This run uses the IHP SG13G2 PDK with a modified .lib file. The gates' delay, capacitance and power values were changed, so the results differ from those of the original IHP SG13G2. The other PDK files (.lef, .gds, wire RC) are unchanged.

===== config.mk =====
export PLATFORM = ihp-sg13g2
export DESIGN_NAME = shift_add_multiplier_seq
export DESIGN_NICKNAME = d
export VERILOG_FILES = /design/src/rtl/mult_pkg.sv /design/src/rtl/twos_abs.sv /design/src/rtl/shift_add_multiplier_seq.sv
export SDC_FILE = /design/constraint.sdc
export NUM_CORES = 1
export LEC_CHECK = 0
export ABC_AREA = 1
export BUFFER_PORTS_ARGS = -buffer_cell sg13g2_buf_1
export CORE_MARGIN = 20
export CORE_UTILIZATION = 60
export CTS_CLUSTER_SIZE = 5
export DETAILED_ROUTE_END_ITERATION = 10
export LIB_FILES = /design/modified/sg13g2_stdcell_typ_1p20V_25C.lib
export PLACE_DENSITY_LB_ADDON = 0.1
export SLEW_MARGIN = 20
export SYNTH_ARGS = -nofsm -noshare
export SYNTH_HDL_FRONTEND = slang
export SYNTH_SLANG_ARGS = --single-unit

===== constraint.sdc =====
create_clock -name CLK -period 3 [get_ports CLK]
set_input_delay 0.3 -clock CLK [delete_from_list [all_inputs] [get_ports CLK]]
set_output_delay 0.3 -clock CLK [all_outputs]
set_load 0.02 [all_outputs]

===== src/rtl/mult_pkg.sv =====
// Shared definitions for the shift-add multiplier: FSM state encoding and the
// accumulator width helper.
package mult_pkg;

    typedef enum logic [1:0] {
        IDLE = 2'd0,
        BUSY = 2'd1,
        DONE = 2'd2
    } state_e;

    // Full-precision product width for a WIDTH_A x WIDTH_B multiply.
    function automatic int acc_width(input int width_a, input int width_b);
        return width_a + width_b;
    endfunction

endpackage


===== src/rtl/twos_abs.sv =====
// Operand magnitude/sign extraction. In signed mode the most-negative value maps
// to its own unsigned bit pattern (e.g. 8'h80 -> 128).
module twos_abs #(
    parameter int W = 8
) (
    input  logic [W-1:0] value_i,
    input  logic         signed_mode_i,
    output logic [W-1:0] mag_o,
    output logic         neg_o
);

    assign neg_o = signed_mode_i & value_i[W-1];
    assign mag_o = neg_o ? (W'(0) - value_i) : value_i;

endmodule


===== src/rtl/shift_add_multiplier_seq.sv =====
// Sequential radix-2 shift-add multiplier with signed/unsigned mode, early
// termination once the remaining multiplier bits are zero, and valid/ready on both sides.
module shift_add_multiplier_seq
    import mult_pkg::*;
#(
    parameter int WIDTH_A   = 8,
    parameter int WIDTH_B   = 8,
    parameter int WIDTH_OUT = WIDTH_A + WIDTH_B
) (
    input  logic                 CLK,
    input  logic                 RST,
    input  logic                 in_valid,
    output logic                 in_ready,
    input  logic                 signed_mode,
    input  logic [WIDTH_A-1:0]   multiplicand,
    input  logic [WIDTH_B-1:0]   multiplier,
    output logic                 out_valid,
    input  logic                 out_ready,
    output logic [WIDTH_OUT-1:0] product
);

    localparam int ACC_W = acc_width(WIDTH_A, WIDTH_B);
    localparam int CNT_W = (WIDTH_B > 1) ? $clog2(WIDTH_B) : 1;

    state_e               state_q, state_d;
    logic [ACC_W-1:0]     acc_q, acc_d;
    logic [ACC_W-1:0]     a_sh_q, a_sh_d;
    logic [WIDTH_B-1:0]   b_q, b_d;
    logic [CNT_W-1:0]     count_q, count_d;
    logic                 neg_q, neg_d;
    logic [WIDTH_OUT-1:0] product_q, product_d;

    logic [WIDTH_A-1:0]   mag_a;
    logic [WIDTH_B-1:0]   mag_b;
    logic                 neg_a, neg_b;

    twos_abs #(.W(WIDTH_A)) u_abs_a (
        .value_i       (multiplicand),
        .signed_mode_i (signed_mode),
        .mag_o         (mag_a),
        .neg_o         (neg_a)
    );

    twos_abs #(.W(WIDTH_B)) u_abs_b (
        .value_i       (multiplier),
        .signed_mode_i (signed_mode),
        .mag_o         (mag_b),
        .neg_o         (neg_b)
    );

    logic [ACC_W-1:0]   acc_step;
    logic [ACC_W-1:0]   acc_final;
    logic [WIDTH_B-1:0] b_shift;
    logic               last_step;

    // One shift-add step, plus the sign-corrected result used on the final step.
    always_comb begin
        acc_step  = b_q[0] ? (acc_q + a_sh_q) : acc_q;
        b_shift   = b_q >> 1;
        last_step = (b_shift == '0) || (count_q == CNT_W'(WIDTH_B - 1));
        acc_final = neg_q ? (ACC_W'(0) - acc_step) : acc_step;
    end

    always_comb begin
        // NOTE: every next-state signal is given its hold value first, so no path through the case infers a latch.
        state_d   = state_q;
        acc_d     = acc_q;
        a_sh_d    = a_sh_q;
        b_d       = b_q;
        count_d   = count_q;
        neg_d     = neg_q;
        product_d = product_q;

        case (state_q)
            IDLE: begin
                if (in_valid) begin
                    a_sh_d  = ACC_W'(mag_a);
                    b_d     = mag_b;
                    neg_d   = neg_a ^ neg_b;
                    acc_d   = '0;
                    count_d = '0;
                    if (mag_a == '0 || mag_b == '0) begin
                        product_d = '0;
                        state_d   = DONE;
                    end else begin
                        state_d   = BUSY;
                    end
                end
            end
            BUSY: begin
                acc_d   = acc_step;
                a_sh_d  = a_sh_q << 1;
                b_d     = b_shift;
                count_d = count_q + CNT_W'(1);
                if (last_step) begin
                    product_d = WIDTH_OUT'(acc_final);
                    state_d   = DONE;
                end
            end
            DONE: begin
                if (out_ready) begin
                    state_d = IDLE;
                end
            end
            default: state_d = IDLE;
        endcase
    end

    // Datapath registers are cleared too, so an aborted multiply leaves nothing behind.
    always_ff @(posedge CLK or posedge RST) begin
        if (RST) begin
            state_q   <= IDLE;
            acc_q     <= '0;
            a_sh_q    <= '0;
            b_q       <= '0;
            count_q   <= '0;
            neg_q     <= 1'b0;
            product_q <= '0;
        end else begin
            // NOTE: non-blocking assignments so every register samples the pre-edge values.
            state_q   <= state_d;
            acc_q     <= acc_d;
            a_sh_q    <= a_sh_d;
            b_q       <= b_d;
            count_q   <= count_d;
            neg_q     <= neg_d;
            product_q <= product_d;
        end
    end

    assign in_ready  = (state_q == IDLE);
    assign out_valid = (state_q == DONE);
    assign product   = product_q;

endmodule

===== ihp-sg13g2_excerpts/config.mk =====
# Excerpt of ihp-sg13g2/config.mk
# A value set with ?= is a default, which the design's own settings replace.
export DONT_USE_CELLS += \
sg13g2_lgcp_1 \
sg13g2_sighold \
sg13g2_slgcp_1 \
sg13g2_dfrbp_2
export IO_PLACER_V ?= Metal2
export IO_PLACER_H ?= Metal3
export MIN_ROUTING_LAYER    ?= Metal2
export MAX_ROUTING_LAYER    ?= Metal5

===== ihp-sg13g2_excerpts/tech.lef =====
# Excerpt of ihp-sg13g2/lef/sg13g2_tech.lef
LAYER Metal2
  TYPE ROUTING ;
  DIRECTION VERTICAL ;
  PITCH 0.48 ;
  WIDTH 0.20 ;
END Metal2
LAYER Metal3
  TYPE ROUTING ;
  DIRECTION HORIZONTAL ;
  PITCH 0.42 ;
  WIDTH 0.20 ;
END Metal3
LAYER Metal4
  TYPE ROUTING ;
  DIRECTION VERTICAL ;
  PITCH 0.48 ;
  WIDTH 0.20 ;
END Metal4
LAYER Metal5
  TYPE ROUTING ;
  DIRECTION HORIZONTAL ;
  PITCH 0.42 ;
  WIDTH 0.20 ;
END Metal5
# Excerpt of ihp-sg13g2/lef/sg13g2_stdcell.lef
SITE CoreSite
  CLASS CORE ;
  SIZE 0.48 BY 3.78 ;
END CoreSite

===== ihp-sg13g2_excerpts/setRC.tcl =====
# Excerpt of ihp-sg13g2/setRC.tcl
# Resistance in kohm and capacitance in pF, per um of wire. Final timing uses extracted values instead.
set_layer_rc -layer Metal2 -resistance 2.53519E-03 -capacitance 1.69121E-04
set_layer_rc -layer Metal3 -resistance 1.54329E-03 -capacitance 1.82832E-04
set_layer_rc -layer Metal4 -resistance 6.31424E-04 -capacitance 1.66454E-04
set_layer_rc -layer Metal5 -resistance 6.84051E-04 -capacitance 8.57431E-05
set_wire_rc -signal -resistance 2.07259E-03 -capacitance 1.73072E-04
set_wire_rc -clock -resistance 2.48603E-03 -capacitance 1.44812E-04

===== ihp-sg13g2_excerpts/modified/cells.lib =====
/* modified .lib (not the original values) */
/* Excerpt of the modified library that the flow read. Cells: for some kinds of gate, the type with
   the most total area after synthesis of the first run. Some cells of the worst setup path after
   synthesis of the first run are included. Delay tables are given for some arcs of that path, cut
   to the rows and columns near its slews and loads. Further tables are examples, with their first
   few index points only. Other cells, attributes and tables are omitted. */
/* /design/modified/sg13g2_stdcell_typ_1p20V_25C.lib (modified) */
library (sg13g2_stdcell_typ_1p20V_25C) {
  delay_model : table_lookup;
  capacitive_load_unit (1,pf);
  leakage_power_unit : "1pW";
  time_unit : "1ns";
  voltage_unit : "1V";
  input_threshold_pct_fall : 50;
  input_threshold_pct_rise : 50;
  nom_voltage : 1.2;
  output_threshold_pct_fall : 50;
  output_threshold_pct_rise : 50;
  slew_lower_threshold_pct_fall : 20;
  slew_lower_threshold_pct_rise : 20;
  slew_upper_threshold_pct_fall : 80;
  slew_upper_threshold_pct_rise : 80;
  power_lut_template (POWER_7x7ds1) {
    variable_1 : input_transition_time;
    variable_2 : total_output_net_capacitance;
  }
  lu_table_template (TIMING_DELAY_7x7ds1) {
    variable_1 : input_net_transition;
    variable_2 : total_output_net_capacitance;
  }
  power_lut_template (passive_POWER_7x1ds1) {
    variable_1 : input_transition_time;
  }
  cell (sg13g2_a21o_1) {
    area : 12.7008;
    cell_leakage_power : 210.534;
    pin (X) {
      direction : "output";
      function : "((A1*A2)+B1)";
      max_capacitance : 0.3;
      timing () {
        related_pin : "A1";
        timing_sense : positive_unate;
        timing_type : combinational;
        cell_rise (TIMING_DELAY_7x7ds1) {
          index_1 ("0.0186, 0.0966, 0.174");
          index_2 ("0.001, 0.0234");
          values ( \
            "0.112268, 0.210529", \
            "0.162134, 0.260568", \
            "0.197473, 0.297468" \
          );
        }
      }
    }
    pin (A1) {
      direction : "input";
      capacitance : 0.00323392;
    }
    pin (A2) {
      direction : "input";
      capacitance : 0.00334073;
    }
    pin (B1) {
      direction : "input";
      capacitance : 0.00313164;
    }
  }
  cell (sg13g2_and2_1) {
    area : 9.072;
    cell_leakage_power : 291.733;
    pin (X) {
      direction : "output";
      function : "(A*B)";
      max_capacitance : 0.3;
      timing () {
        related_pin : "A";
        timing_sense : positive_unate;
        timing_type : combinational;
        cell_rise (TIMING_DELAY_7x7ds1) {
          index_1 ("0.0186, 0.0966");
          index_2 ("0.001, 0.0234, 0.039");
          values ( \
            "0.0603307, 0.122925, 0.162694", \
            "0.0896234, 0.153103, 0.192804" \
          );
        }
      }
    }
    pin (A) {
      direction : "input";
      capacitance : 0.00312735;
    }
    pin (B) {
      direction : "input";
      capacitance : 0.00311943;
    }
  }
  cell (sg13g2_buf_1) {
    area : 7.2576;
    cell_leakage_power : 233.872;
    pin (X) {
      direction : "output";
      function : "A";
      max_capacitance : 0.3;
      timing () {
        related_pin : "A";
        timing_sense : positive_unate;
        timing_type : combinational;
        cell_rise (TIMING_DELAY_7x7ds1) {
          index_1 ("0.0186, 0.0966");
          index_2 ("0.001, 0.0234, 0.039");
          values ( \
            "0.0452278, 0.104937, 0.144591", \
            "0.0755066, 0.135797, 0.175516" \
          );
        }
      }
    }
    pin (A) {
      direction : "input";
      capacitance : 0.002535;
    }
  }
  cell (sg13g2_dfrbpq_1) {
    area : 48.9888;
    cell_leakage_power : 704.512;
    pin (Q) {
      direction : "output";
      function : "IQ";
      max_capacitance : 0.3;
      timing () {
        related_pin : "CLK";
        timing_sense : non_unate;
        timing_type : rising_edge;
        cell_rise (TIMING_DELAY_7x7ds1) {
          index_1 ("0.0186, 0.0966");
          index_2 ("0.001, 0.0234, 0.039");
          values ( \
            "0.198516, 0.281376, 0.336387", \
            "0.246231, 0.329822, 0.38498" \
          );
        }
      }
    }
    pin (CLK) {
      direction : "input";
      capacitance : 0.00279738;
      internal_power () {
        rise_power (passive_POWER_7x1ds1) {
          index_1 ("0.0186, 0.0966, 0.174");
          values ( \
            "0.0150236, 0.0144983, 0.0145342" \
          );
        }
      }
    }
    pin (D) {
      direction : "input";
      capacitance : 0.00143382;
    }
    pin (RESET_B) {
      direction : "input";
      capacitance : 0.00513753;
    }
    ff (IQ,IQN) {
      clear : "RESET_B'";
      clocked_on : "CLK";
      next_state : "D";
    }
  }
  cell (sg13g2_inv_1) {
    area : 5.4432;
    cell_leakage_power : 129.787;
    pin (Y) {
      direction : "output";
      function : "!(A)";
      max_capacitance : 0.3;
      timing () {
        related_pin : "A";
        timing_sense : negative_unate;
        timing_type : combinational;
        cell_rise (TIMING_DELAY_7x7ds1) {
          index_1 ("0.0186, 0.0966, 0.174");
          index_2 ("0.001, 0.0234");
          values ( \
            "0.0232381, 0.0959335", \
            "0.0450117, 0.143938", \
            "0.055889, 0.181964" \
          );
        }
      }
    }
    pin (A) {
      direction : "input";
      capacitance : 0.00243733;
    }
  }
  cell (sg13g2_nand2_1) {
    area : 7.2576;
    cell_leakage_power : 117.806;
    pin (Y) {
      direction : "output";
      function : "!(A*B)";
      max_capacitance : 0.3;
      internal_power () {
        related_pin : "B";
        rise_power (POWER_7x7ds1) {
          index_1 ("0.0186, 0.0966");
          index_2 ("0.001, 0.0234");
          values ( \
            "0.00253196, 0.00272346", \
            "0.00233394, 0.00254677" \
          );
        }
      }
    }
    pin (A) {
      direction : "input";
      capacitance : 0.00357855;
    }
    pin (B) {
      direction : "input";
      capacitance : 0.00369287;
    }
  }
  cell (sg13g2_nand2_2) {
    area : 10.8864;
    pin (Y) {
      direction : "output";
      function : "!(A*B)";
      max_capacitance : 0.6;
      timing () {
        related_pin : "A";
        timing_sense : negative_unate;
        timing_type : combinational;
        cell_fall (TIMING_DELAY_7x7ds1) {
          index_1 ("0.0186, 0.0966");
          index_2 ("0.001, 0.0468");
          values ( \
            "0.0274814, 0.127202", \
            "0.0481776, 0.168186" \
          );
        }
      }
    }
    pin (A) {
      direction : "input";
      capacitance : 0.00693361;
    }
    pin (B) {
      direction : "input";
      capacitance : 0.00708428;
    }
  }
  cell (sg13g2_nor2_1) {
    area : 7.2576;
    cell_leakage_power : 163.359;
    pin (Y) {
      direction : "output";
      function : "!(A+B)";
      max_capacitance : 0.3;
    }
    pin (A) {
      direction : "input";
      capacitance : 0.00285824;
    }
    pin (B) {
      direction : "input";
      capacitance : 0.00274392;
    }
  }
  cell (sg13g2_nor2_2) {
    area : 10.8864;
    pin (Y) {
      direction : "output";
      function : "!(A+B)";
      max_capacitance : 0.3;
      timing () {
        related_pin : "B";
        timing_sense : negative_unate;
        timing_type : combinational;
        cell_rise (TIMING_DELAY_7x7ds1) {
          index_1 ("0.0186, 0.0966");
          index_2 ("0.001, 0.0234, 0.039");
          values ( \
            "0.039758, 0.127126, 0.185568", \
            "0.0660287, 0.17055, 0.230304" \
          );
        }
      }
    }
    pin (A) {
      direction : "input";
      capacitance : 0.00545512;
    }
    pin (B) {
      direction : "input";
      capacitance : 0.00526806;
    }
  }
  cell (sg13g2_o21ai_1) {
    area : 9.072;
    cell_leakage_power : 225.419;
    pin (Y) {
      direction : "output";
      function : "!((A1+A2)*B1)";
      max_capacitance : 0.3;
      timing () {
        related_pin : "A2";
        timing_sense : negative_unate;
        timing_type : combinational;
        cell_rise (TIMING_DELAY_7x7ds1) {
          index_1 ("0.0186, 0.0966, 0.174");
          index_2 ("0.001, 0.0234");
          values ( \
            "0.0771986, 0.2856", \
            "0.116025, 0.332629", \
            "0.143275, 0.378569" \
          );
        }
      }
      internal_power () {
        related_pin : "B1";
        rise_power (POWER_7x7ds1) {
          index_1 ("0.0186, 0.0966");
          index_2 ("0.001, 0.0234");
          values ( \
            "0.00153626, 0.00200214", \
            "0.00139714, 0.00178803" \
          );
        }
      }
    }
    pin (A1) {
      direction : "input";
      capacitance : 0.00296696;
    }
    pin (A2) {
      direction : "input";
      capacitance : 0.00293973;
    }
    pin (B1) {
      direction : "input";
      capacitance : 0.00282447;
    }
  }
  cell (sg13g2_or2_1) {
    area : 9.072;
    cell_leakage_power : 287.238;
    pin (X) {
      direction : "output";
      function : "(A+B)";
      max_capacitance : 0.3;
      timing () {
        related_pin : "A";
        timing_sense : positive_unate;
        timing_type : combinational;
        cell_rise (TIMING_DELAY_7x7ds1) {
          index_1 ("0.0186, 0.0966, 0.174");
          index_2 ("0.001, 0.0234");
          values ( \
            "0.0535484, 0.116224", \
            "0.0888539, 0.152027", \
            "0.111622, 0.175621" \
          );
        }
      }
    }
    pin (A) {
      direction : "input";
      capacitance : 0.00237;
    }
    pin (B) {
      direction : "input";
      capacitance : 0.00220524;
    }
  }
  cell (sg13g2_xnor2_1) {
    area : 14.5152;
    cell_leakage_power : 516.133;
    pin (Y) {
      direction : "output";
      function : "!(A^B)";
      max_capacitance : 0.3;
    }
    pin (A) {
      direction : "input";
      capacitance : 0.00618397;
    }
    pin (B) {
      direction : "input";
      capacitance : 0.00559714;
    }
  }
  cell (sg13g2_xor2_1) {
    area : 14.5152;
    pin (X) {
      direction : "output";
      function : "(A^B)";
      max_capacitance : 0.3;
      timing () {
        related_pin : "B";
        timing_sense : non_unate;
        timing_type : combinational;
        cell_fall (TIMING_DELAY_7x7ds1) {
          index_1 ("0.0966, 0.174, 0.3294");
          index_2 ("0.001, 0.0234");
          values ( \
            "0.0690967, 0.177891", \
            "0.0876105, 0.215346", \
            "0.113183, 0.27444" \
          );
        }
      }
    }
    pin (A) {
      direction : "input";
      capacitance : 0.0063198;
    }
    pin (B) {
      direction : "input";
      capacitance : 0.00564917;
    }
  }
}

(results with the modified .lib)
* Word-level counts from Yosys, hierarchy flattened
Cells that the tools add are included.
Storage, ports and cells: output and inout port bits 18, bits in registers 62
Cells by class: eq/ne operators 7, bitwise operators 3, multiplexer cells 21, reductions and logical operators 11, $add $sub $neg 5
Operators with widths (count):
- $mux W16 | 7
- $pmux W16 S2 | 3
- $logic_not A8 Y1 | 3
- $mux W8 | 3
- $add A16 B16 Y16 | 1
- $pmux W8 S2 | 1
- $sub A1 B16 Y16 const A | 1
- $sub A1 B8 Y8 const A | 2
- $mux W2 | 4
- $pmux W2 S3 | 1
- $pmux W3 S2 | 1
- $ne A2 B1 Y1 const B | 2
- $ne A2 B2 Y1 const B | 2
- $reduce_and A2 Y1 | 2
- $reduce_and A4 Y1 | 1
- $add A3 B1 Y3 const B | 1
- $eq A3 B3 Y1 const B | 1
- $mux W3 | 1
- $reduce_and A3 Y1 | 1
- $and A1 B1 Y1 | 2
- $eq A2 B1 Y1 const B | 1
- $eq A2 B2 Y1 const B | 1
- $logic_not A2 Y1 | 1
- $logic_or A1 B1 Y1 | 2
- 2 further kinds | 2

* Logic depth before layout (Yosys ltp)
Gate-level depths: netlist of the first run.
word-level depth 7, depth in mapped cells 27, depth with buffers taken out 27

* Modules after synthesis
Synthesis of the first run repeated with hierarchy kept, for this count alone.
Unflattened totals: cells, all modules 584, area, all modules 7348.3 um2
Modules (own cells, without submodules):
- shift_add_multiplier_seq | cells an instance 528, times used 1, area each 6836.6 um2
- twos_abs | cells an instance 28, times used 2, area each 255.8 um2

* Least setup slack after synthesis of the first run
No wires, ideal clock.
path type reg2reg, from register acc_q[0], to register product_q[15] (netlist: product[15]), library setup time 0.149 ns, required time 2.851 ns, path buffers 0, arrival time 2.135 ns, path slack 0.716 ns, cell stages (with the launch flop) 25, cells stage by stage dfrbpq_1 nand2_2 o21ai_1 xor2_1 o21ai_1 nand2_2 nand2_1 nand2_2 nor2_2 nand2_2 nor2_2 nand2_2 nor2_2 nand2_2 nand2_2 nand2_2 nor2_2 nand3_1 nand2_2 nand2_2 nand2_2 nand2_2 nand2_2 nand2_2 nand2_2
Between the ends: word-level cells in the longest chain between the ends 6
RTL lines:
- start: declaration | RTL line shift_add_multiplier_seq.sv:26 | logic [ACC_W-1:0] acc_q, acc_d;
- start signal: assignment | RTL line shift_add_multiplier_seq.sv:113 | acc_q <= '0;
- start signal: assignment | RTL line shift_add_multiplier_seq.sv:122 | acc_q <= acc_d;
- $add A16 B16 Y16 | RTL line shift_add_multiplier_seq.sv:58 | acc_step = b_q[0] ? (acc_q + a_sh_q) : acc_q;
- $mux W16 * | RTL line shift_add_multiplier_seq.sv:58
- $sub A1 B16 Y16 | RTL line shift_add_multiplier_seq.sv:61 | acc_final = neg_q ? (ACC_W'(0) - acc_step) : acc_step;
- $mux W16 * | RTL line shift_add_multiplier_seq.sv:61
- $mux W16 * | RTL line shift_add_multiplier_seq.sv:95 | if (last_step) begin
- $pmux W16 S2 * | RTL line shift_add_multiplier_seq.sv:74 | case (state_q)
- end signal: assignment | RTL line shift_add_multiplier_seq.sv:127 | product_q <= product_d;
- end: declaration | RTL line shift_add_multiplier_seq.sv:31 | logic [WIDTH_OUT-1:0] product_q, product_d;
Mark *: on every way between the ends. The rest lies on a longest branch, timed or not. The select of a mux whose other input is x is not followed. A chain may end at the register's enable or synchronous reset.

* Worst setup path in the final report of the first run
Same ends and word-level chain as after synthesis.

* The excerpt's cells in the synthesized netlist of the first run
Instances and area:
- dfrbpq_1 | count 62, total area 3037.3 um2
- nand2_1 | count 160, total area 1161.2 um2
- o21ai_1 | count 95, total area 861.8 um2
- inv_1 | count 83, total area 451.8 um2
- xnor2_1 | count 20, total area 290.3 um2
- nand2_2 | count 22, total area 239.5 um2
- nor2_1 | count 17, total area 123.4 um2
- xor2_1 | count 7, total area 101.6 um2
- buf_1 | count 13, total area 94.3 um2
- nor2_2 | count 5, total area 54.4 um2
- a21o_1 | count 4, total area 50.8 um2
- or2_1 | count 5, total area 45.4 um2
- and2_1 | count 1, total area 9.1 um2
- other types (13) | count 69, total area 682.1 um2
- total | count 563, total area 7203.1 um2

* Worst setup path after synthesis of the first run, arc by arc
No wires, ideal clock.
Launch: path type reg2reg, clock arrival at the launching flip-flop 0.0000 ns
Arcs:
- dfrbpq_1 | timing arc CLK -> Q, edge in and out rise -> rise, input transition 0.0000 ns, output load 0.0161 pF, cell delay 0.2428 ns, output arrival 0.2428 ns
- nand2_2 | timing arc B -> Y, edge in and out rise -> fall, input transition 0.0953 ns, output load 0.0090 pF, cell delay 0.0759 ns, output arrival 0.3188 ns
- o21ai_1 | timing arc A1 -> Y, edge in and out fall -> rise, input transition 0.0526 ns, output load 0.0094 pF, cell delay 0.1828 ns, output arrival 0.5015 ns
- xor2_1 | timing arc B -> X, edge in and out rise -> fall, input transition 0.1709 ns, output load 0.0028 pF, cell delay 0.0969 ns, output arrival 0.5985 ns
- o21ai_1 | timing arc A2 -> Y, edge in and out fall -> rise, input transition 0.0648 ns, output load 0.0128 pF, cell delay 0.2130 ns, output arrival 0.8114 ns
- nand2_2 | timing arc B -> Y, edge in and out rise -> fall, input transition 0.2168 ns, output load 0.0071 pF, cell delay 0.0932 ns, output arrival 0.9047 ns
- nand2_1 | timing arc A -> Y, edge in and out fall -> rise, input transition 0.0556 ns, output load 0.0127 pF, cell delay 0.0707 ns, output arrival 0.9754 ns
- nand2_2 | timing arc A -> Y, edge in and out rise -> fall, input transition 0.0660 ns, output load 0.0087 pF, cell delay 0.0588 ns, output arrival 1.0342 ns
- nor2_2 | timing arc B -> Y, edge in and out fall -> rise, input transition 0.0656 ns, output load 0.0102 pF, cell delay 0.0957 ns, output arrival 1.1299 ns
- nand2_2 | timing arc B -> Y, edge in and out rise -> fall, input transition 0.0858 ns, output load 0.0119 pF, cell delay 0.0797 ns, output arrival 1.2096 ns
- nor2_2 | timing arc A -> Y, edge in and out fall -> rise, input transition 0.0846 ns, output load 0.0070 pF, cell delay 0.1009 ns, output arrival 1.3105 ns
- nand2_2 | timing arc A -> Y, edge in and out rise -> fall, input transition 0.0905 ns, output load 0.0087 pF, cell delay 0.0664 ns, output arrival 1.3769 ns
- nor2_2 | timing arc B -> Y, edge in and out fall -> rise, input transition 0.0499 ns, output load 0.0102 pF, cell delay 0.0890 ns, output arrival 1.4659 ns
- nand2_2 | timing arc B -> Y, edge in and out rise -> fall, input transition 0.0851 ns, output load 0.0068 pF, cell delay 0.0672 ns, output arrival 1.5331 ns
- nand2_2 | timing arc A -> Y, edge in and out fall -> rise, input transition 0.0439 ns, output load 0.0137 pF, cell delay 0.0465 ns, output arrival 1.5797 ns
- nand2_2 | timing arc A -> Y, edge in and out rise -> fall, input transition 0.0417 ns, output load 0.0087 pF, cell delay 0.0513 ns, output arrival 1.6310 ns
- nor2_2 | timing arc B -> Y, edge in and out fall -> rise, input transition 0.0416 ns, output load 0.0099 pF, cell delay 0.0842 ns, output arrival 1.7152 ns
- nand3_1 | timing arc B -> Y, edge in and out rise -> fall, input transition 0.0819 ns, output load 0.0068 pF, cell delay 0.1102 ns, output arrival 1.8254 ns
- nand2_2 | timing arc A -> Y, edge in and out fall -> rise, input transition 0.0866 ns, output load 0.0099 pF, cell delay 0.0530 ns, output arrival 1.8784 ns
- nand2_2 | timing arc A -> Y, edge in and out rise -> fall, input transition 0.0425 ns, output load 0.0139 pF, cell delay 0.0636 ns, output arrival 1.9420 ns
- nand2_2 | timing arc A -> Y, edge in and out fall -> rise, input transition 0.0568 ns, output load 0.0070 pF, cell delay 0.0394 ns, output arrival 1.9814 ns
- nand2_2 | timing arc A -> Y, edge in and out rise -> fall, input transition 0.0315 ns, output load 0.0068 pF, cell delay 0.0439 ns, output arrival 2.0254 ns
- nand2_2 | timing arc B -> Y, edge in and out fall -> rise, input transition 0.0354 ns, output load 0.0070 pF, cell delay 0.0386 ns, output arrival 2.0640 ns
- nand2_2 | timing arc A -> Y, edge in and out rise -> fall, input transition 0.0370 ns, output load 0.0068 pF, cell delay 0.0457 ns, output arrival 2.1097 ns
- nand2_2 | timing arc A -> Y, edge in and out fall -> rise, input transition 0.0380 ns, output load 0.0014 pF, cell delay 0.0255 ns, output arrival 2.1351 ns
At the end point: arrival time 2.1351 ns, required time 2.8511 ns, path slack 0.7160 ns

(results with the modified .lib)
==> flow_metrics.tcl, run 1 <==
set metrics [dict create \
    postRouteWirelength_um 13240 \
    failed_checks "max-fanout violations" \
    nets 656 \
    clkPwrFrac_pct 16.6 \
    highest_layer "Metal5" \
    ir_worst_vdd_uv 10840 \
    yosysSeqAreaShare_pct 42.17 \
    post-route-period-util_pct 85.21 \
    io_pins 39 \
    start_util_pct 62.46 \
    clk_pin_slew_ns 0.03 \
    dr_wl_metal4_um 645 \
    crit_path_top_delay_cell "dfrbpq_1" \
    final_cell_mix "nand2_1, o21ai_1, inv_1" \
    antenna_found_initial 0 \
    reg2reg_to "product[15]$_DFFE_PP0P_" \
    r2r_slack_ns 0.44 \
    gp_congestion 0.5065 \
    comb_power_share_pct 35.7 \
    power.internal_mw 3.278 \
    taps 0 \
    wl_metal2_um 7420 \
    overflow 0 \
    fp-row-count 28 \
    crit_cells 24 \
    p_per_area_nw_per_um2 597.3 \
    cts_setup_buffers 0 \
    die_area_um2 22370 \
    final_common_cell "nand2_1" \
    clockRootBuffer "buf_4" \
    worst_pin_slew_ns 0.3496 \
    cts_hold_buffers 0 \
    finalMaxSlewViolations 0 \
    num_vias 3713 \
    drive_gt1_share_pct 7.402 \
    drv_fanout 1 \
    hp-start "out_ready" \
    synth_warnings 1 \
    dr.pass1.iters 4 \
    clock_sinks 62 \
    drtAntennaViolNets 0 \
    fin_tns_setup_ns 0 \
    yosysUniqueCellTypes 26 \
    cts_made_buffers 17 \
    hold_violations 0 \
    fin_util_pct 68.94 \
    cts_tree "done" \
    die_width_um 149.6 \
    avgViaCountPerCell 5.847 \
    min_period_ns 2.556 \
    port_buffers 38 \
    max-clock-path-buffers 2 \
    path_class "flip-flop to flip-flop" \
    filler_cell_count 604 \
    drc 0 \
    net-switching-power_mw 1.471 \
    cap_violations 0 \
    drt-initial-drc-count 240 \
    status "finished, violations left" \
    wire_per_inst_um 20.85 \
    min_to "state_q[1]$_DFFE_PP0P_" \
    h-tree-depth 4 \
    cts_resized 0 \
    grt_usage_pct 8.580 \
    endpoint_kind "flip-flop" \
    n_antenna_cell 0 \
    max_slew_margin_pct 86.06 \
    reg2reg_depth 24 \
    grt_start_max_net_pins 17 \
    grt_pass1_vias 3581 \
    r2r-start "acc_q[0]$_DFFE_PP0P_" \
    min_path_cells 3 \
    dr_wl_metal3_um 5171 \
    synth_fp_nets 584 \
    cp.arrival_ns 2.72 \
    seq_area_um2 3037 \
    post_dp_cell_area_um2 7541 \
    cp.required_ns 3.17 \
    setup_viol_count_final 0 \
    seqPwrFrac_pct 47.7 \
    start_kind "flip-flop" \
    path_buf_inv 0 \
    syn_area_per_cell_um2 12.79 \
    synth_area_um2 7203 \
    ys_seq_elements 62 \
    fin_worst_skew_ns 0.007553 \
    swShare_pct 30.98 \
    core_area_um2 11530 \
    critPathMaxFanout 3 \
    fmax_ghz 0.3912 \
    fp.dieH_um 149.6 \
    slowest_delay_ns 0.27 \
    place_hpwl_um 10690 \
    insertion_delay_ns 0.32 \
    path_cells "nand2_2 > o21ai_1 > xor2_1 > o21ai_1 > nand2_2 > nand2_1 > nand2_2 > nor2_2 > nand2_2 > nor2_2 > nand2_2 > nor2_2 > nand2_2 > nand2_2 > nand2_2 > nor2_2 > nand3_1 > nand2_2 > nand2_2 > nand2_2 > nand2_2 > nand2_2 > nand2_2 > nand2_2" \
    rsz0062_at_grt "no" \
    netlist_instances 563 \
    grt_pass1_wl_um 21690 \
    multi_input_area_um2 3536 \
    fin_area_um2 7951 \
    cpMostUsedCell "nand2_2" \
    hold_path_class "primary input to flip-flop" \
    cpLargestDelayFamily "simple AND/OR/NAND/NOR gates" \
    p_leak_nw 398.7 \
    areaGrowthSynthToFinish_pct 10.38 \
]
-- logic make-up after synthesis --
| kind of cell | share of synthesized area (%) |
|---|---|
| simple gates | 29.90 |
| buf+inv | 8.741 |
| flops | 42.17 |
| compound gates | 13.75 |
| xor+xnor | 5.441 |
-- worst min-delay path, stage by stage --
cell and delay [ns]:
buf_1 0.04, nand2b_1 0.08, nand2_1 0.05
-- power by group through the flow --
stage	registers, mW	clock network (mW)	logic [mW]
6_report	2.27	0.787	1.70
5_1_grt	2.29	0.836	1.90
4_1_cts	2.27	0.797	1.70
3_5_place_dp	2.28	0	1.69
3_3_place_gp	2.27	0	1.64
2_1_floorplan	2.29	0	1.29
-- layer usage --
layer	global-route usage [%]	up-vias
Metal3	12.19	134
Metal1	-	1972
Metal5	0	-
Metal4	0.06295	2
Metal2	23.46	1605
-- cell type report --
cell class,instances,share of cell area (%)
repair buffers,70,6.390
multi-input cells,400,44.48
inverters,84,5.774
flip-flops and latches,62,38.20
clock buffers,19,5.157
-- worst max path at each step --
| stage | from | end | slack [ns] |
|---|---|---|---|
| final | acc_q[0]$_DFFE_PP0P_ | product[15]$_DFFE_PP0P_ | 0.44 |
| after global placement | a_sh_q[0]$_DFFE_PP0P_ | product[15]$_DFFE_PP0P_ | 0.58 |
| after global routing | acc_q[0]$_DFFE_PP0P_ | product[15]$_DFFE_PP0P_ | 0.18 |
| after CTS | acc_q[0]$_DFFE_PP0P_ | product[15]$_DFFE_PP0P_ | 0.48 |
| after floorplan | acc_q[0]$_DFFE_PP0P_ | product[15]$_DFFE_PP0P_ | 0.72 |
| after detailed placement | acc_q[0]$_DFFE_PP0P_ | product[15]$_DFFE_PP0P_ | 0.49 |
-- state kept, by name (all words and copies together), names as in the netlist --
name,count
a_sh_q,16
acc_q,16
product,16
b_q,8
count_q,3
state_q,2
neg_q,1
-- Yosys cell counts --
| master | count | area (um2) |
|---|---|---|
| nor4_1 | 1 | 10.89 |
| a22oi_1 | 3 | 32.55 |
| buf_4 | 2 | 29.03 |
| a21o_1 | 4 | 50.80 |
| nand4_1 | 2 | 21.77 |
| xor2_1 | 7 | 101.6 |
| nor2_2 | 5 | 54.43 |
| nor3_1 | 1 | 9.072 |
| or3_1 | 1 | 12.70 |
| nand3_1 | 37 | 335.7 |
| buf_8 | 2 | 47.17 |
| buf_1 | 13 | 94.35 |
| nand2_2 | 22 | 239.5 |
| inv_2 | 1 | 7.258 |
| nand2b_1 | 12 | 108.9 |
| xnor2_1 | 20 | 290.3 |
| nor2_1 | 17 | 123.4 |
| nand2_1 | 160 | 1161 |
| a21oi_1 | 5 | 45.36 |
| o21ai_1 | 95 | 861.8 |
| nor2b_1 | 1 | 9.072 |
| inv_1 | 83 | 451.8 |
| nand3b_1 | 1 | 12.70 |
| dfrbpq_1 | 62 | 3037 |
| and2_1 | 1 | 9.072 |
| or2_1 | 5 | 45.36 |
-- per-stage QoR --
step	total power [mW]	hold slack, ns	worst slack [ns]	instances
final	4.749	0.2050	0.4438	635
after global routing	5.022	0.2011	0.1806	635
after CTS	4.760	0.1998	0.4777	635
after detailed placement	3.972	0.3598	0.4903	616
after global placement	3.916	0.3537	0.5762	616
after floorplan	3.578	0.3541	0.7160	563
(Power assumes the default switching activity.)
==> run 2, diff against run 1 <==
CORE_MARGIN = unset   (was 20)
(results with the modified .lib)
==> run 2 against run 1 <==
  * Worst hold slack improved by 0.0060 ns
  * The flow still finishes with violations (max-fanout violations)
  * Fmax fell by 2.1%
  * Utilization fell by 0.063 points
  * Critical path type unchanged
  * Wire length fell by 0.17%
==> flow_metrics.tcl, run 2 (synthesis results as in run 1) <==
set metrics [dict create \
    fin_tns_setup_ns 0 \
    n_antenna_cell 0 \
    avgViaCountPerCell 6.019 \
    critPathMaxFanout 4 \
    ir_worst_vdd_uv 18160 \
    port_buffers 38 \
    hold_path_class "primary input to flip-flop" \
    start_kind "flip-flop" \
    fin_worst_skew_ns 0.009147 \
    h-tree-depth 4 \
    drv_fanout 1 \
    cts_hold_buffers 0 \
    cts_made_buffers 17 \
    hp-start "out_ready" \
    wire_per_inst_um 20.85 \
    r2r-start "a_sh_q[0]$_DFFE_PP0P_" \
    drtAntennaViolNets 0 \
    cp.arrival_ns 2.78 \
    fp-row-count 28 \
    antenna_found_initial 0 \
    clk_pin_slew_ns 0.03 \
    die_width_um 144.6 \
    drive_gt1_share_pct 7.413 \
    cp.required_ns 3.17 \
    failed_checks "max-fanout violations" \
    gp_congestion 0.5063 \
    min_period_ns 2.612 \
    core_area_um2 11530 \
    cts_setup_buffers 0 \
    p_per_area_nw_per_um2 599.7 \
    rsz0062_at_grt "no" \
    grt_pass1_wl_um 21630 \
    io_pins 39 \
    cap_violations 0 \
    postRouteWirelength_um 13220 \
    crit_start "a_sh_q[0]$_DFFE_PP0P_" \
    max_slew_margin_pct 85.90 \
    start_util_pct 62.46 \
    drc 0 \
    overflow 0 \
    fin_util_pct 68.88 \
    final_cell_mix "nand2_1, o21ai_1, inv_1" \
    hold_violations 0 \
    fp.dieH_um 144.6 \
    final_common_cell "nand2_1" \
    post-route-period-util_pct 87.08 \
    endpoint_kind "flip-flop" \
    cts_resized 0 \
    taps 0 \
    fmax_ghz 0.3828 \
    cts_tree "done" \
    status "finished, violations left" \
    place_hpwl_um 10590 \
    grt_pass1_vias 3594 \
    max-clock-path-buffers 2 \
    die_area_um2 20900 \
    clockRootBuffer "buf_4" \
    dr.pass1.iters 4 \
    dp_slack_ns 0.4351 \
    drt-initial-drc-count 323 \
    areaGrowthSynthToFinish_pct 10.28 \
    worst_pin_slew_ns 0.3535 \
    grt_usage_pct 8.886 \
    num_vias 3816 \
    finalMaxSlewViolations 0 \
    setup_viol_count_final 0 \
    setup_ws_ns 0.3877 \
    insertion_delay_ns 0.32 \
    nets 655 \
    grt_start_max_net_pins 17 \
    path_class "flip-flop to flip-flop" \
    p_leak_nw 400.1 \
    clock_sinks 62 \
]
run 2: cell types whose count changed in the layout (fill, tap and decap cells not counted):
| cell | delta |
|---|---|
| buf_1 | -1 |
run 2: stage by stage:
| step | hold WS, ns | std cells | total power, mW | cell area [um2] |
|---|---|---|---|---|
| after floorplan | 0.3541 | 563 | 3.578 | 7203 |
| after global placement | 0.3534 | 615 | 3.907 | 7533 |
| after detailed placement | 0.3562 | 615 | 3.971 | 7533 |
| after CTS | 0.2004 | 634 | 4.762 | 7943 |
| after global routing | 0.1972 | 634 | 5.023 | 7943 |
| final | 0.2110 | 634 | 4.764 | 7943 |
run 2: path summary, 6_finish.rpt:
| path | to | slack [ns] | cells past startpoint |
|---|---|---|---|
| max in group asynchronous | state_q[0]$_DFFE_PP0P_ | 2.11 | 4 |
| worst min-delay path | state_q[1]$_DFFE_PP0P_ | 0.21 | 3 |
| worst max-delay path | product[15]$_DFFE_PP0P_ | 0.39 | 24 |
| worst max register to register | product[15]$_DFFE_PP0P_ | 0.39 | 24 |
| worst min register to register | product[2]$_DFFE_PP0P_ | 0.37 | 2 |
| min in group asynchronous | a_sh_q[15]$_DFFE_PP0P_ | 0.39 | 2 |
run 2: layout make-up:
class                   instances  area [um2]
repair buffers                 69       500.8
clock buffers                  19       410.1
inverters                      84       459.0
multi-input cells             400        3536
fillers                       609        3589
flip-flops and latches         62        3037
run 2: critical path: stages, from the launching register on:
cell,delay (ns)
dfrbpq_1,0.29
nand2_2,0.08
o21ai_1,0.21
xor2_1,0.11
o21ai_1,0.24
nand2_2,0.10
nand2_1,0.08
nand2_2,0.07
nor2_2,0.11
nand2_2,0.09
nor2_2,0.11
nand2_2,0.07
nor2_2,0.10
nand2_2,0.07
nand2_2,0.05
nand2_2,0.06
nor2_2,0.10
nand3_1,0.12
nand2_2,0.07
nand2_2,0.08
nand2_2,0.04
nand2_2,0.05
nand2_2,0.04
nand2_2,0.05
nand2_2,0.03
run 2: power breakdown:
part | internal, mW | switching (mW)
combinational | 0.602 | 1.10
sequential | 2.13 | 0.145
clock | 0.550 | 0.238
total | 3.28 | 1.49
run 2: metal layers:
layer	share of wire, %	track usage, %	wire [um]
Metal4	4.6	0.1096	604
Metal5	0.030	0	4
Metal2	56	24.39	7354
Metal3	40	12.56	5254
==> run 3, diff against run 2 <==
RECOVER_POWER = 100   (was unset)
(results with the modified .lib)
==> run 3 against run 2 <==
  * The run still ends with max-fanout violations unresolved
  * Combinational power barely moved
  * Setup slack got worse by 0.057 ns
  * Cell count did not move
  * Via count fell by 1.0%
  * Register-to-register slack got worse by 0.06 ns
  * Wire length fell by 0.17%
  * Non-clock buffer count did not move
  * Sequential cell count did not move
  * Sequential share of layout area rose by 0.13 points
  * Count of clock-buffer cells in the layout did not move
  * Clock skew barely moved
  * Critical path type unchanged
  * Highest routed layer is now Metal4
==> flow_metrics.tcl, run 3 (synthesis results as in run 1) <==
set metrics [dict create \
    min_path_cells 3 \
    power.internal_mw 3.272 \
    fp-row-count 28 \
    clock_sinks 62 \
    setup_viol_count_final 0 \
    grt_usage_pct 8.886 \
    p_leak_nw 399.0 \
    cts_made_buffers 17 \
    grt_pass1_vias 3594 \
    cts_tree "done" \
    net-switching-power_mw 1.475 \
    cts_setup_buffers 0 \
    start_util_pct 62.46 \
    place_hpwl_um 10590 \
    p_per_area_nw_per_um2 599.7 \
    final_cell_mix "nand2_1, o21ai_1, inv_1" \
    cts_hold_buffers 0 \
    cp.arrival_ns 2.84 \
    grt_pass1_wl_um 21630 \
    fp.dieH_um 144.6 \
    hold_violations 0 \
    n_antenna_cell 0 \
    finalMaxSlewViolations 0 \
    drive_gt1_share_pct 6.151 \
    gp_congestion 0.5063 \
    num_vias 3777 \
    place_inst 615 \
    clockRootBuffer "buf_4" \
    nets 655 \
    antenna_found_initial 0 \
    max-clock-path-buffers 2 \
    fin_worst_skew_ns 0.009393 \
    worst_pin_slew_ns 0.3266 \
    stdcell_count 634 \
    post-route-period-util_pct 88.98 \
    clk_pin_slew_ns 0.03 \
    core_area_um2 11530 \
    clkPwrFrac_pct 16.6 \
    taps 0 \
    drtAntennaViolNets 0 \
    seqPwrFrac_pct 47.8 \
    endpoint_kind "flip-flop" \
    status "finished, violations left" \
    cp.required_ns 3.17 \
    critPathMaxFanout 4 \
    drc 0 \
    h-tree-depth 4 \
    power_mw 4.748 \
    overflow 0 \
    final_common_cell "nand2_1" \
    dr.pass1.iters 4 \
    avgViaCountPerCell 5.957 \
    grt_start_max_net_pins 17 \
    insertion_delay_ns 0.32 \
    fin_tns_setup_ns 0 \
    min_period_ns 2.669 \
    drv_fanout 1 \
    areaGrowthSynthToFinish_pct 9.899 \
    failed_checks "max-fanout violations" \
    die_width_um 144.6 \
    hold_path_class "primary input to flip-flop" \
    wire_per_inst_um 20.81 \
    port_buffers 38 \
    postRouteWirelength_um 13200 \
    start_kind "flip-flop" \
    comb_power_share_pct 35.6 \
    ir_worst_vdd_uv 17760 \
    io_pins 39 \
    die_area_um2 20900 \
    cap_violations 0 \
    cts_resized 0 \
    swShare_pct 31.08 \
    rsz0062_at_grt "no" \
    max_slew_margin_pct 86.97 \
    fmax_ghz 0.3746 \
    reg2reg_depth 24 \
    drt-initial-drc-count 326 \
    path_class "flip-flop to flip-flop" \
]
run 3: changes by cell type in the layout (fill, tap and decap cells not counted):
cell     previous run  this run
nor2_2              5         4
inv_2               1         0
inv_1              83        84
nor2_1             17        18
nand2_2            22        16
nand2_1           160       166
run 3: layout make-up:
type / instances / area [um2]
clock buffer: 19 / 410.1
fill: 617 / 3616
inverter: 84 / 457.2
multi-input combinational: 400 / 3511
sequential: 62 / 3037
timing repair buffer: 69 / 500.8
run 3: layer usage:
layer	routed length (um)	up-vias	track usage, %
Metal1	-	1961	-
Metal3	5259	117	12.56
Metal5	0	-	0
Metal2	7427	1699	24.39
Metal4	508	0	0.1096
run 3: critical path, cell delays in order, from the launching register on:
cell	delay (ns)
dfrbpq_1	0.27
nand2_1	0.11
o21ai_1	0.23
xor2_1	0.11
o21ai_1	0.24
nand2_2	0.10
nand2_1	0.08
nand2_2	0.07
nor2_2	0.11
nand2_2	0.08
nor2_1	0.13
nand2_2	0.08
nor2_2	0.09
nand2_1	0.09
nand2_2	0.06
nand2_2	0.06
nor2_2	0.10
nand3_1	0.12
nand2_2	0.07
nand2_2	0.08
nand2_2	0.04
nand2_2	0.05
nand2_2	0.04
nand2_2	0.05
nand2_2	0.04
run 3: power by group through the flow:
| stage | clock network (mW) | logic [mW] | registers (mW) |
|---|---|---|---|
| 2_1_floorplan | 0 | 1.29 | 2.29 |
| 3_3_place_gp | 0 | 1.63 | 2.27 |
| 3_5_place_dp | 0 | 1.69 | 2.28 |
| 4_1_cts | 0.797 | 1.69 | 2.27 |
| 5_1_grt | 0.838 | 1.87 | 2.29 |
| 6_report | 0.789 | 1.69 | 2.27 |
run 3: worst paths after layout:
kind | from | to | slack, ns
setup / recovery | a_sh_q[0]$_DFFE_PP0P_ | product[15]$_DFFE_PP0P_ | 0.33
hold / removal | out_ready | state_q[1]$_DFFE_PP0P_ | 0.21
setup reg to reg | a_sh_q[0]$_DFFE_PP0P_ | product[15]$_DFFE_PP0P_ | 0.33
hold reg to reg | product[3]$_DFFE_PP0P_ | product[3]$_DFFE_PP0P_ | 0.37
max in group asynchronous | RST | state_q[0]$_DFFE_PP0P_ | 2.10
min in group asynchronous | RST | a_sh_q[15]$_DFFE_PP0P_ | 0.39
run 3: stage by stage:
step / hold WS (ns) / util (%) / cell area, um2 / worst slack [ns]
floorplan: 0.3541 / - / 7203 / 0.7160
global placement: 0.3534 / 65.32 / 7533 / 0.5860
detailed placement: 0.3562 / 65.32 / 7533 / 0.4351
CTS: 0.2004 / 68.88 / 7943 / 0.4264
global route: 0.1972 / 68.64 / 7916 / 0.09200
finish: 0.2099 / 68.64 / 7916 / 0.3306
